### config.mk
export PLATFORM = asap7
export DESIGN_NAME = regfile_2r1w_init
export DESIGN_NICKNAME = d
export VERILOG_FILES = /design/src/rtl/regfile_2r1w_init.sv
export SDC_FILE = /design/constraint.sdc
export NUM_CORES = 1
export LEC_CHECK = 0
export ABC_AREA = 1
export BUFFER_PORTS_ARGS = -buffer_cell BUFx2_ASAP7_75t_R
export CAP_MARGIN = 0
export CORE_MARGIN = 0.5
export CORE_UTILIZATION = 63
export CORNER = TC
export CTS_BUF_LIST = BUFx8_ASAP7_75t_R
export DETAILED_ROUTE_END_ITERATION = 10
export GPL_ROUTABILITY_DRIVEN = 0
export PLACE_DENSITY = 0.84
export SLEW_MARGIN = 20
export SYNTH_ARGS = -nofsm -noshare
export SYNTH_HDL_FRONTEND = slang
export SYNTH_SLANG_ARGS = --single-unit
### constraint.sdc
# times in ps, capacitances in fF
create_clock -name clk -period 338 [get_ports clk]
set_input_delay 67.6 -clock clk [delete_from_list [all_inputs] [get_ports clk]]
set_output_delay 67.6 -clock clk [all_outputs]
set_load 2 [all_outputs]
### src/rtl/regfile_2r1w_init.sv
// Parametrised 2-read/1-write register file with registered reads, bypass and clear sequencer.
// Optional ZERO_REG_EN: register 0 reads as zero and ignores writes.
module regfile_2r1w_init #(
    parameter int                 DATA_W   = 8,
    parameter int                 ADDR_W   = 3,
    parameter logic [DATA_W-1:0]  INIT_VAL = '0
) (
    input  logic              clk,
    input  logic              rst,
    input  logic              clr,
    input  logic              we,
    input  logic [ADDR_W-1:0] A3,
    input  logic [DATA_W-1:0] WD3,
    input  logic              re,
    input  logic [ADDR_W-1:0] A1,
    input  logic [ADDR_W-1:0] A2,
    output logic [DATA_W-1:0] RD1,
    output logic [DATA_W-1:0] RD2,
    output logic              rd_valid,
    output logic              busy
);

    localparam int DEPTH = 2 ** ADDR_W;

    typedef enum logic {
        S_INIT,
        S_READY
    } state_t;

    state_t            r_state;
    state_t            w_state_nxt;
    logic [ADDR_W-1:0] r_clr_idx;
    logic [ADDR_W-1:0] w_idx_nxt;
    logic [DATA_W-1:0] r_rd1;
    logic [DATA_W-1:0] r_rd2;
    logic              r_rd_valid;
    logic [DATA_W-1:0] r_mem [DEPTH];

    logic              w_mem_we;
    logic [ADDR_W-1:0] w_mem_addr;
    logic [DATA_W-1:0] w_mem_wd;
    logic              w_rd_en;
    logic              w_wr_ok;
    logic              w_byp1;
    logic              w_byp2;
    logic [DATA_W-1:0] w_rd1;
    logic [DATA_W-1:0] w_rd2;

`ifdef ZERO_REG_EN
    assign w_wr_ok = (A3 != '0);
`else
    assign w_wr_ok = 1'b1;
`endif

    assign w_byp1 = we && w_wr_ok && (A3 == A1);
    assign w_byp2 = we && w_wr_ok && (A3 == A2);

    always_comb begin
        w_rd1 = w_byp1 ? WD3 : r_mem[A1];
        w_rd2 = w_byp2 ? WD3 : r_mem[A2];
`ifdef ZERO_REG_EN
        // Entry 0 still gets cleared, but its contents are never visible.
        if (A1 == '0) w_rd1 = '0;
        if (A2 == '0) w_rd2 = '0;
`endif
    end

    always_comb begin
        w_state_nxt = r_state;
        w_idx_nxt   = r_clr_idx;
        w_mem_we    = 1'b0;
        w_mem_addr  = A3;
        w_mem_wd    = WD3;
        w_rd_en     = 1'b0;
        unique case (r_state)
            S_INIT: begin
                w_mem_we   = 1'b1;
                w_mem_addr = r_clr_idx;
                w_mem_wd   = INIT_VAL;
                if (&r_clr_idx) begin
                    w_state_nxt = S_READY;
                    w_idx_nxt   = '0;
                end else begin
                    w_idx_nxt = r_clr_idx + 1'b1;
                end
            end
            S_READY: begin
                if (clr) begin
                    w_state_nxt = S_INIT;
                    w_idx_nxt   = '0;
                end else begin
                    w_mem_we = we && w_wr_ok;
                    w_rd_en  = re;
                end
            end
        endcase
    end

    always_ff @(posedge clk or negedge rst) begin
        if (!rst) begin
            r_state    <= S_INIT;
            r_clr_idx  <= '0;
            r_rd1      <= '0;
            r_rd2      <= '0;
            r_rd_valid <= 1'b0;
        end else begin
            r_state    <= w_state_nxt;
            r_clr_idx  <= w_idx_nxt;
            r_rd_valid <= w_rd_en;
            if (w_rd_en) begin
                r_rd1 <= w_rd1;
                r_rd2 <= w_rd2;
            end
        end
    end

    // Array has no reset; the sequencer owns its initial contents.
    always_ff @(posedge clk) begin
        if (w_mem_we) r_mem[w_mem_addr] <= w_mem_wd;
    end

    assign RD1      = r_rd1;
    assign RD2      = r_rd2;
    assign rd_valid = r_rd_valid;
    assign busy     = (r_state == S_INIT);

endmodule

-- Yosys cells after proc, flatten, opt, wreduce, memory -nomap -nowiden
Memories as Yosys holds them, arrays and structs flattened. A register that Yosys moved wholly into a read port is not among the register bits.
Cells that the tools add are included.
Widths: inputs -> output; s select.
- equal/unequal tests: 1
- $add $sub $neg: 1
- reduce and logical (&&, ||, !) cells: 3
- bitwise logic cells: 1
- muxes and demuxes: 14
- operators by type and width (kind ; count):
    $mux 3 ; 3
    $mux 8 ; 1
    $mux 1 ; 7
    $pmux 3 s2 ; 1
    $pmux 1 s2 ; 2
    $add 3x1->3 const B ; 1
    $reduce_and 3->1 ; 1
    $logic_not 1->1 ; 2
    $ne 2x2->1 const B ; 1
    $not 1->1 ; 1
- register bits: 5
- word-level logic and storage cells: 24
- RAM bits: 64
- memories: 1
- output and inout bits: 18
- memories (name ; words ; width ; rd ports ; clocked after memory_dff ; write ports ; line ; source):
    r_mem ; 8 ; 8 ; 2 ; 2 ; 1 ; 37 ; logic [DATA_W-1:0] r_mem [DEPTH];

-- Longest topological paths before layout
Gate-level depths: netlist of the first run.
- word-level depth: 4
- mapped depth: 9

-- Worst setup path after synthesis of the first run
OpenSTA, ideal clock, no wires.
- path type: register to register
- start point: register r_state
- end point: register r_rd2[0] (netlist: RD2[0]) (read register of r_mem)
- data required time: 311.7 ps
- setup slack: 50.6 ps
- arrival: 261.2 ps
- library setup time: 26.3 ps
- period minus slack after synthesis: 287.4 ps
- cell stages (with the launch flop): 9
- cell sequence: DFFASRHQNx1 > INVx2 > BUFx2 > NOR2x1 > OAI21x1 > AOI21x1 > NAND3x1 > OAI21x1 > OAI21x1
- longest elaborated chain between the ends: 1
- RTL lines (what ; line ; source):
    start, declared ; 30 ; state_t r_state;
    start signal, assigned ; 107 ; r_state <= w_state_nxt;
    $mux 1 ; 75 ; unique case (r_state)
    end, declared ; 35 ; logic [DATA_W-1:0] r_rd2;
Every way passes these cells.
A chain may end at the register's enable or synchronous reset.

-- Final worst setup path of the first run
- start point: register r_state
- end point: register r_rd1[7] (netlist: RD1[7]) (read register of r_mem)
- longest elaborated chain between the ends: 1
- RTL lines (what ; line ; source):
    $mux 1 ; 75 ;
    end, declared ; 34 ; logic [DATA_W-1:0] r_rd1;
Every way passes these cells.

==> results of run 1 <==
sequential cells by signal, indices dropped and copies added, names as in the netlist:
signal	cells
RD1	8
r_mem	64
r_clr_idx	3
RD2	8
r_state	1
rd_valid	1
logic make-up after synthesis:
family	Yosys count	share of synthesized area, %
flip-flops	85	32.5
buffers and inverters	112	8.85
AO/OA/AOI/OAI	259	34.4
AND/OR/NAND/NOR	202	24.2
other	1	0.0534
synth_stat cells:
library cell	n
AND2x2	34
AND2x4	5
AO21x1	81
AO21x2	9
AOI211x1	16
AOI21x1	35
AOI22x1	1
BUFx12f	1
BUFx2	19
BUFx3	5
BUFx6f	10
DFFASRHQNx1	21
DFFHQNx1	64
INVx1	65
INVx2	6
INVx3	3
INVx4	2
INVx6	1
NAND2x1	44
NAND2x2	13
NAND3x1	2
NOR2x1	88
NOR2x2	14
NOR3x1	2
OA21x2	36
OAI21x1	81
TIEHIx1	1
per-stage QoR:
| stage | utilization (%) | worst slack, ps | cell area (sq um) | power [uW] | hold slack, ps |
|---|---|---|---|---|---|
| global placement | 66.5 | 43.1 | 85.5 | 1570 | 67.2 |
| finish | 68.2 | 35.0 | 87.8 | 1800 | 22.5 |
| detailed placement | 66.5 | 36.5 | 85.5 | 1580 | 68.1 |
| floorplan | - | 50.6 | 82.8 | 1490 | 46.4 |
| CTS | 68.2 | 40.1 | 87.8 | 1800 | 23.6 |
| global route | 68.2 | 27.7 | 87.8 | 1860 | 24.2 |
metal layers:
layer  GRT usage (%)  routed length [um]  vias up
M1                 -                   -     2216
M7                 0                   0        -
M6                 0                   3        0
M2              35.3                 624     3180
M3              29.0                 857      401
M5              2.39                  24        2
M4              4.19                 204       42
report_power, final:
group | switching [uW] | internal, uW | total [uW]
sequential | 111 | 536 | 647
clock | 106 | 115 | 221
combinational | 547 | 386 | 933
total | 764 | 1040 | 1800
worst paths after layout:
| kind | startpoint | end | slack (ps) | depth (start not counted) |
|---|---|---|---|---|
| worst min register to register | RD2[4]$_DFFE_PN0P_ | RD2[4]$_DFFE_PN0P_ | 69 | 2 |
| worst max register to register | r_state$_DFF_PN0_ | RD1[7]$_DFFE_PN0P_ | 35 | 9 |
| min in group clk | clr | r_clr_idx[1]$_DFFE_PN0P_ | 62 | 4 |
| worst min-delay path | rst | r_clr_idx[1]$_DFFE_PN0P_ | 22 | 1 |
| max in group asynchronous | rst | RD2[5]$_DFFE_PN0P_ | 289 | 1 |
| worst max-delay path | r_state$_DFF_PN0_ | RD1[7]$_DFFE_PN0P_ | 35 | 9 |
area by class of cell:
class | instances | area (sq um) | share of cell area, %
timing repair buffer | 49 | 3.83 | 4.37
clock inverter | 5 | 0.321 | 0.366
tie | 21 | 0.919 | 1.05
clock buffer | 11 | 1.92 | 2.19
tap | 84 | 2.45 | 2.79
multi-input combinational | 461 | 48.0 | 54.7
inverter | 77 | 3.70 | 4.22
sequential | 85 | 26.6 | 30.3
==> metrics.md, run 1 <==
| Metric | Value |
|---|---|
| Setup tns final | 0 ps |
| CTS Hold Bufs | 0 |
| TritonCTS clock tree | done |
| Crit-path cells | INVx2, NAND2x2, NAND2x2, OAI21x1, NOR2x1, NAND2x2, INVx6, NOR2x2, OAI21x1 |
| Layout area overhead | 7.16% |
| Setup bufs post-CTS | 0 |
| Non-filler instance count after layout | a little under 800 |
| CP arrival | 339 ps |
| Detailed-route via count | ~6000 |
| Leak Pwr | about 0.066 uW |
| Seq/Total Area, Yosys | approximately 33% |
| Clk buf depth | 2 |
| Final setup violation count | 0 |
| Synth Warn # | 1 |
| Cell taking the most area after synthesis | DFFHQNx1 |
| Required @ worst endpoint | ~370 ps |
| PortBufs | 39 |
| Synthesis-stage register bit count | 85 |
| Final hold violation count | 0 |
| # fillers | between 600 and 700 |
| Post-Syn Area per Cell | roughly 0.12 sq um |
| Slowest stage delay, CP | 66 ps |
| Maximum VDD drop | about 7 mV |
| Die ar. | between 150 and 200 sq um |
| Share of cells above drive strength 1 | a little over a quarter |
| Crit. End Element | flip-flop |
| Post-synthesis cell count | about 660 |
| Share of the synthesized area in the top cell type | a little under a quarter |
| Final Net Count | 726 |
| Slew at the pin closest to its max-slew limit | about 150 ps |
| CTS Buf Count | 9 |
| Pins Over Slew Limit | 0 |
| DRT Pass-1 Iters | 4 |
| F_max | roughly 3.3 GHz |
| Commonest non-fill, non-tap cells in the layout | NOR2x1, AO21x1, OAI21x1, INVx1, DFFHQNx1 |
| Remaining Overflow, GRT | 0 |
| Die height | 12.4 um |
| Netlist cell types | 27 |
| Gr usage total | 14.5% |
| Ant. Diodes | 0 |
| Top cell by count, worst path | NAND2x2 |
| Vias in the first global route | about 5400 |
| Period utilization | roughly nine tenths |
| CORE AREA | about 130 sq um |
| P per Cell Area | 20500 nW/um^2 |
| Startpoint types | flip-flop |
| Setup CP Type | reg2reg |
| Initial Util | 63.7% |
| Num Clock Sinks | 85 |
| Tmin final | around 300 ps |
| RSZ-0062 raised after global routing | no |
| Delay-heaviest family, CP | simple AND/OR/NAND/NOR gates |
| Clock network latency to the later pin of the worst-skew pair | ~56 ps |
| Slowest cell on the critical path | DFFASRHQNx1 |
| Crit Path Max Fanout | 12 |
| First-pass GRT wire length | roughly 2700 um |
| Post-DRT Antenna Nets | 0 |
| DR DRC count | 0 |
| Hpwl dp | approximately 1200 um |
| Routed WL | around 1700 um |
| Drt first-iter violations | between 80 and 90 |
| Slew HR | a little over half |
| Placed cell count | 777 |
| Vias/cell | about 7.4 |
| Largest net degree at the start of global routing | 67 |
| Top cells by area, synth | DFFHQNx1, OAI21x1, DFFASRHQNx1 |
| Most common cell after layout, fill and taps aside | NOR2x1 |
| WP buf/inv | 2 |
| Resized cells post-CTS | 0 |
| Layout Skew | 3.36 ps |
| I/O pin cnt | 40 |
| HP Class | in2async |
| Drt wl/cell | roughly 2.2 um |
| Mapped Area | about 82 sq um |
| Status | complete, no violations |
| Clock transition at the registers of the reported paths | 18 ps |
| Htree depth | 3 |
| Max-cap viol count | 0 |
| Chip Width | 12.4 um |
| # rows | 42 |
| CTS Root Cell | BUFx8 |
Power figures use the tool's default switching activity.
==> run 2: changes to the inputs <==
--- a/config.mk
+++ b/config.mk
@@ -8,10 +8,12 @@
 export ABC_AREA = 1
 export BUFFER_PORTS_ARGS = -buffer_cell BUFx2_ASAP7_75t_R
 export CAP_MARGIN = 0
+export CORE_ASPECT_RATIO = 0.9
 export CORE_MARGIN = 0.5
 export CORE_UTILIZATION = 63
 export CORNER = TC
 export CTS_BUF_LIST = BUFx8_ASAP7_75t_R
+export CTS_CLUSTER_SIZE = 28
 export DETAILED_ROUTE_END_ITERATION = 10
 export GPL_ROUTABILITY_DRIVEN = 0
 export PLACE_DENSITY = 0.84
==> metrics.md, run 2 (synthesis gave the netlist of run 1 again) <==
| Metric | Value |
|---|---|
| P per Cell Area | 20400 nW/um^2 (was 20500 nW/um^2) |
| DRT Pass-1 Iters | 4 (unchanged) |
| Remaining Overflow, GRT | 0 (unchanged) |
| Routed WL | 1710 um (about the same) |
| Clock network latency to the later pin of the worst-skew pair | 56 ps (about the same) |
| Layout area overhead | 7.32% (was 7.16%) |
| Crit. End Element | flip-flop (unchanged) |
| Gr usage total | 14.3% (was 14.5%) |
| Commonest non-fill, non-tap cells in the layout | NOR2x1, AO21x1, OAI21x1, INVx1, DFFHQNx1 (unchanged) |
| Setup CP Type | reg2reg (unchanged) |
| DR DRC count | 0 (unchanged) |
| Non-filler instance count after layout | 789 (was 793) |
| Slew at the pin closest to its max-slew limit | 114 ps (was 147 ps) |
| Tmin final | 298 ps (was 303 ps) |
| TritonCTS clock tree | done (unchanged) |
| Ant. Diodes | 0 (unchanged) |
| Drt first-iter violations | 143 (was 89) |
| Num Clock Sinks | 85 (unchanged) |
| Die ar. | 154 sq um (about the same) |
| PortBufs | 39 (unchanged) |
| HP Class | in2async (unchanged) |
| Final WS setup | 40.1 ps (was 35.0 ps) |
| CP arrival | 335 ps (was 339 ps) |
| # rows | 39 (was 42) |
| Most common cell after layout, fill and taps aside | NOR2x1 (unchanged) |
| # fillers | 649 (was 669) |
| CTS Root Cell | BUFx8 (unchanged) |
| Share of cells above drive strength 1 | 26.7% (was 26.2%) |
| RSZ-0062 raised after global routing | no (unchanged) |
| Final setup violation count | 0 (unchanged) |
| Startpoint types | flip-flop (unchanged) |
| Internal power | 1020 uW (was 1040 uW) |
| Comb power frac | 52.1% (was 51.8%) |
| Detailed-route via count | 5897 (was 5841) |
| Clock transition at the registers of the reported paths | 18 ps (about the same) |
| Crit Path Max Fanout | 11 (was 12) |
| Resized cells post-CTS | 0 (unchanged) |
| Clock network power share | 12.1% (was 12.3%) |
| Sequential share of power | 35.8% (was 35.9%) |
| First-pass GRT wire length | 2680 um (was 2740 um) |
| Max FFs per register | 64 (unchanged) |
| Die height | 11.8 um (was 12.4 um) |
| Clk buf depth | 2 (unchanged) |
| Leak Pwr | 0.0664 uW (was 0.0663 uW) |
| Initial Util | 65.2% (was 63.7%) |
| Chip Width | 13.0 um (was 12.4 um) |
| CTS Buf Count | 9 (unchanged) |
| I/O pin cnt | 40 (unchanged) |
| Setup tns final | 0 ps (unchanged) |
| CORE AREA | 126 sq um (was 129 sq um) |
| Biggest register | r_mem (unchanged) |
| Placed cell count | 773 (was 777) |
| Vias in the first global route | 5385 (was 5360) |
| CTS Hold Bufs | 0 (unchanged) |
| Required @ worst endpoint | 375 ps (was 374 ps) |
| Status | complete, no violations (unchanged) |
| Vias/cell | 7.47 (was 7.37) |
| F_max | 3.36 GHz (was 3.30 GHz) |
| Hpwl dp | 1220 um (about the same) |
| Final hold violation count | 0 (unchanged) |
| Post-DRT Antenna Nets | 0 (unchanged) |
| Final Net Count | 728 (was 726) |
| Slew HR | 64.2% (was 54.1%) |
| Layout Skew | 3.14 ps (was 3.36 ps) |
| Period utilization | 88.1% (was 89.6%) |
| Setup bufs post-CTS | 0 (unchanged) |
| Maximum VDD drop | 7.03 mV (was 6.81 mV) |
| Max-cap viol count | 0 (unchanged) |
| Htree depth | 3 (unchanged) |
| Drt wl/cell | 2.16 um (about the same) |
| Pins Over Slew Limit | 0 (unchanged) |
| Largest net degree at the start of global routing | 43 (was 67) |
| Psw | 771 uW (was 764 uW) |
| Switching share of power | 43.0% (was 42.4%) |
| Dpl ws | 40.6 ps (was 36.5 ps) |
## run 2: cell types whose count changed in the layout (fill, tap and decap cells not counted)
cell,before,now
INVx2,6,7
INVx5,0,1
INVx1,67,65
CKINVDCx5p33,0,1
BUFx8,11,9
BUFx6f,0,2
INVx4,3,4
BUFx10,1,0
BUFx3,9,10
## run 2: power by group through the flow
stage / Combinational (uW) / Sequential, uW / Clock [uW]
5_1_grt: 972 / 650 / 226
2_1_floorplan: 850 / 642 / 0
3_3_place_gp: 914 / 650 / 0
4_1_cts: 931 / 643 / 218
3_5_place_dp: 927 / 653 / 0
6_report: 935 / 643 / 217
## run 2: area by class of cell
cell class	instances	area, sq um	area share (%)
well taps	78	2.27	2.59
inverters	77	3.70	4.21
repair buffers	51	4.01	4.56
flip-flops and latches	85	26.6	30.3
clock buffers	9	1.57	1.79
multi-input cells	461	48.0	54.6
tie cells	21	0.919	1.05
clock inverters	7	0.802	0.912
## run 2: worst max-delay path, cell delays in order (launching register included)
cell and delay (ps):
DFFASRHQNx1 64, BUFx3 40, NAND2x2 20, NAND2x2 28, OAI21x1 16, NOR2x1 19, NAND2x2 27, INVx6 28
NOR2x2 17, OAI21x1 13
## run 2: worst paths after layout
| path | from | endpoint | slack (ps) | cells past startpoint |
|---|---|---|---|---|
| min in group clk | re | RD1[7]$_DFFE_PN0P_ | 61 | 3 |
| max in group asynchronous | rst | rd_valid$_DFF_PN0_ | 289 | 1 |
| hold reg to reg | r_mem[5][0]$_DFFE_PP_ | r_mem[5][0]$_DFFE_PP_ | 68 | 2 |
| setup / recovery | r_state$_DFF_PN0_ | RD1[6]$_DFFE_PN0P_ | 40 | 9 |
| setup reg to reg | r_state$_DFF_PN0_ | RD1[6]$_DFFE_PN0P_ | 40 | 9 |
| hold / removal | rst | r_state$_DFF_PN0_ | 21 | 1 |
## run 2: metrics by stage
stage / total power [uW] / hold WS, ps / area, sq um / utilization, %
6_report: 1790 / 20.7 / 87.9 / 69.9
5_1_grt: 1850 / 21.4 / 87.9 / 69.9
4_1_cts: 1790 / 22.1 / 87.9 / 69.9
3_5_place_dp: 1580 / 67.9 / 85.5 / 68.0
3_3_place_gp: 1560 / 67.2 / 85.5 / 68.0
2_1_floorplan: 1490 / 46.4 / 82.8 / -
## run 2: metal layers
metal  track usage (%)  wire [um]  up-vias
M1                   -          -     2220
M2                34.7        650     3219
M3                28.6        838      418
M4                4.31        192       40
M5                2.45         26        0
M6                   0          0        0
M7                   0          0        -
==> run 3: changes to the inputs <==
--- a/config.mk
+++ b/config.mk
@@ -8,15 +8,17 @@
 export ABC_AREA = 1
 export BUFFER_PORTS_ARGS = -buffer_cell BUFx2_ASAP7_75t_R
 export CAP_MARGIN = 0
+export CELL_PAD_IN_SITES_DETAIL_PLACEMENT = 1
+export CELL_PAD_IN_SITES_GLOBAL_PLACEMENT = 1
 export CORE_ASPECT_RATIO = 0.9
 export CORE_MARGIN = 0.5
-export CORE_UTILIZATION = 63
+export CORE_UTILIZATION = 50
 export CORNER = TC
 export CTS_BUF_LIST = BUFx8_ASAP7_75t_R
 export CTS_CLUSTER_SIZE = 28
 export DETAILED_ROUTE_END_ITERATION = 10
 export GPL_ROUTABILITY_DRIVEN = 0
-export PLACE_DENSITY = 0.84
+export PLACE_DENSITY_LB_ADDON = 0.1
 export SLEW_MARGIN = 20
 export SYNTH_ARGS = -nofsm -noshare
 export SYNTH_HDL_FRONTEND = slang
==> metrics.md, run 3 (synthesis gave the netlist of run 1 again) <==
| Metric | Value |
|---|---|
| Layout Skew | 3.07 ps (was 3.14 ps) |
| Hpwl dp | 1330 um (was 1220 um) |
| Chip Width | 14.5 um (was 13.0 um) |
| Crit-path cells | INVx2, NAND2x2, NAND2x2, OAI21x1, NOR2x1, NAND2x2, INVx6, NOR2x2, OAI21x1 (was BUFx3, NAND2x2, NAND2x2, OAI21x1, NOR2x1, NAND2x2, INVx6, NOR2x2, OAI21x1) |
| Detailed-route via count | 5718 (was 5897) |
| Slew at the pin closest to its max-slew limit | 119 ps (was 114 ps) |
| CP arrival | 335 ps (about the same) |
| Num Clock Sinks | 85 (unchanged) |
| Ant. Diodes | 0 (unchanged) |
| Most common cell after layout, fill and taps aside | NOR2x1 (unchanged) |
| Share of cells above drive strength 1 | 26.2% (was 26.7%) |
| Switching share of power | 42.2% (was 43.0%) |
| Tmin final | 299 ps (was 298 ps) |
| Setup bufs post-CTS | 0 (unchanged) |
| Remaining Overflow, GRT | 0 (unchanged) |
| Vias/cell | 7.17 (was 7.47) |
| Sequential share of power | 35.7% (was 35.8%) |
| Internal power | 1040 uW (was 1020 uW) |
| Leak Pwr | 0.0664 uW (about the same) |
| Crit Path Max Fanout | 12 (was 11) |
| DRT Pass-1 Iters | 3 (was 4) |
| Initial Util | 51.3% (was 65.2%) |
| Drt first-iter violations | 123 (was 143) |
| Gr usage total | 12.4% (was 14.3%) |
| CTS Buf Count | 9 (unchanged) |
| Die height | 13.1 um (was 11.8 um) |
| Period utilization | 88.6% (was 88.1%) |
| Clk buf depth | 2 (unchanged) |
| Setup tns final | 0 ps (unchanged) |
| Layout area overhead | 7.42% (was 7.32%) |
| First-pass GRT wire length | 2930 um (was 2680 um) |
| Comb power frac | 51.7% (was 52.1%) |
| Required @ worst endpoint | 373 ps (was 375 ps) |
| Vias in the first global route | 5617 (was 5385) |
| WP buf/inv | 2 (unchanged) |
| HP Class | in2async (unchanged) |
| Final hold violation count | 0 (unchanged) |
| Clock transition at the registers of the reported paths | 17 ps (was 18 ps) |
| Drt wl/cell | 2.32 um (was 2.16 um) |
| Startpoint types | flip-flop (unchanged) |
| CTS Root Cell | BUFx8 (unchanged) |
| Commonest non-fill, non-tap cells in the layout | NOR2x1, AO21x1, OAI21x1, INVx1, DFFHQNx1 (unchanged) |
| Overall power | 1810 uW (was 1790 uW) |
| Slew HR | 62.9% (was 64.2%) |
| Max FFs per register | 64 (unchanged) |
| Crit. End Element | flip-flop (unchanged) |
| Top cell by count, worst path | NAND2x2 (unchanged) |
| Slowest stage delay, CP | 65 ps (was 64 ps) |
| # rows | 44 (was 39) |
| Status | complete, no violations (unchanged) |
| CTS Hold Bufs | 0 (unchanged) |
| DR DRC count | 0 (unchanged) |
| PortBufs | 39 (unchanged) |
| Biggest register | r_mem (unchanged) |
| Largest net degree at the start of global routing | 69 (was 43) |
| Psw | 763 uW (was 771 uW) |
| Final setup violation count | 0 (unchanged) |
| Slowest cell on the critical path | DFFASRHQNx1 (unchanged) |
| Htree depth | 3 (unchanged) |
| I/O pin cnt | 40 (unchanged) |
| Post-DRT Antenna Nets | 0 (unchanged) |
| F_max | 3.34 GHz (was 3.36 GHz) |
| CORE AREA | 160 sq um (was 126 sq um) |
| Maximum VDD drop | 5.87 mV (was 7.03 mV) |
| Max-cap viol count | 0 (unchanged) |
| Resized cells post-CTS | 0 (unchanged) |
| Setup CP Type | reg2reg (unchanged) |
| Final Net Count | 727 (was 728) |
| Clock network latency to the later pin of the worst-skew pair | 55 ps (was 56 ps) |
| P per Cell Area | 20500 nW/um^2 (was 20400 nW/um^2) |
| Delay-heaviest family, CP | simple AND/OR/NAND/NOR gates (unchanged) |
| TritonCTS clock tree | done (unchanged) |
| RSZ-0062 raised after global routing | no (unchanged) |
| Clock network power share | 12.5% (was 12.1%) |
| Routed WL | 1850 um (was 1710 um) |
| Pins Over Slew Limit | 0 (unchanged) |
| Die ar. | 190 sq um (was 154 sq um) |
-- run 3: cell count changes in the layout (fill, tap and decap cells not counted) --
cell	before	now
BUFx10	0	1
INVx5	1	0
INVx3	5	4
CKINVDCx5p33	1	0
INVx4	4	2
INVx1	65	67
BUFx6f	2	0
INVx2	7	6
BUFx8	9	12
-- run 3: stage by stage --
stage / std cells / util, % / cell area, sq um / setup slack (ps) / hold slack, ps
after global placement: 782 / 53.7 / 85.7 / 43.5 / 67.3
after detailed placement: 782 / 53.7 / 85.7 / 35.7 / 67.3
after floorplan: 679 / - / 82.8 / 50.6 / 46.4
after CTS: 797 / 55.1 / 88.0 / 39.1 / 21.9
after global routing: 797 / 55.1 / 88.0 / 21.8 / 21.3
final: 797 / 55.1 / 88.0 / 38.7 / 22.0
-- run 3: worst paths after layout --
check	startpoint	end	slack (ps)	depth (start not counted)
setup / recovery	r_state$_DFF_PN0_	RD1[4]$_DFFE_PN0P_	39	9
hold / removal	rst	r_clr_idx[0]$_DFFE_PN0P_	22	1
setup reg to reg	r_state$_DFF_PN0_	RD1[4]$_DFFE_PN0P_	39	9
hold reg to reg	r_clr_idx[0]$_DFFE_PN0P_	r_clr_idx[0]$_DFFE_PN0P_	67	1
max in group asynchronous	rst	RD1[5]$_DFFE_PN0P_	287	1
min in group clk	re	RD2[7]$_DFFE_PN0P_	62	3
-- run 3: area by class of cell --
type                       instances  area (sq um)
tap                               88          2.57
clock inverter                     3         0.160
inverter                          77          3.70
tie                               21         0.919
fill                            1119          71.8
timing repair buffer              50          3.92
multi-input combinational        461          48.0
clock buffer                      12          2.10
sequential                        85          26.6
-- run 3: power groups by stage --
stage / logic [uW] / registers, uW / clock network [uW]
global route: 981 / 655 / 236
global placement: 920 / 654 / 0
floorplan: 850 / 642 / 0
detailed placement: 933 / 657 / 0
finish: 935 / 646 / 227
CTS: 936 / 647 / 228
-- run 3: routing by layer --
metal | vias to the layer above | wire length (um) | GRT usage (%)
M7 | - | 0 | 0
M6 | 0 | 0 | 0
M5 | 0 | 28 | 2.08
M4 | 38 | 95 | 2.29
M3 | 205 | 923 | 24.7
M2 | 3258 | 806 | 30.8
M1 | 2217 | - | -
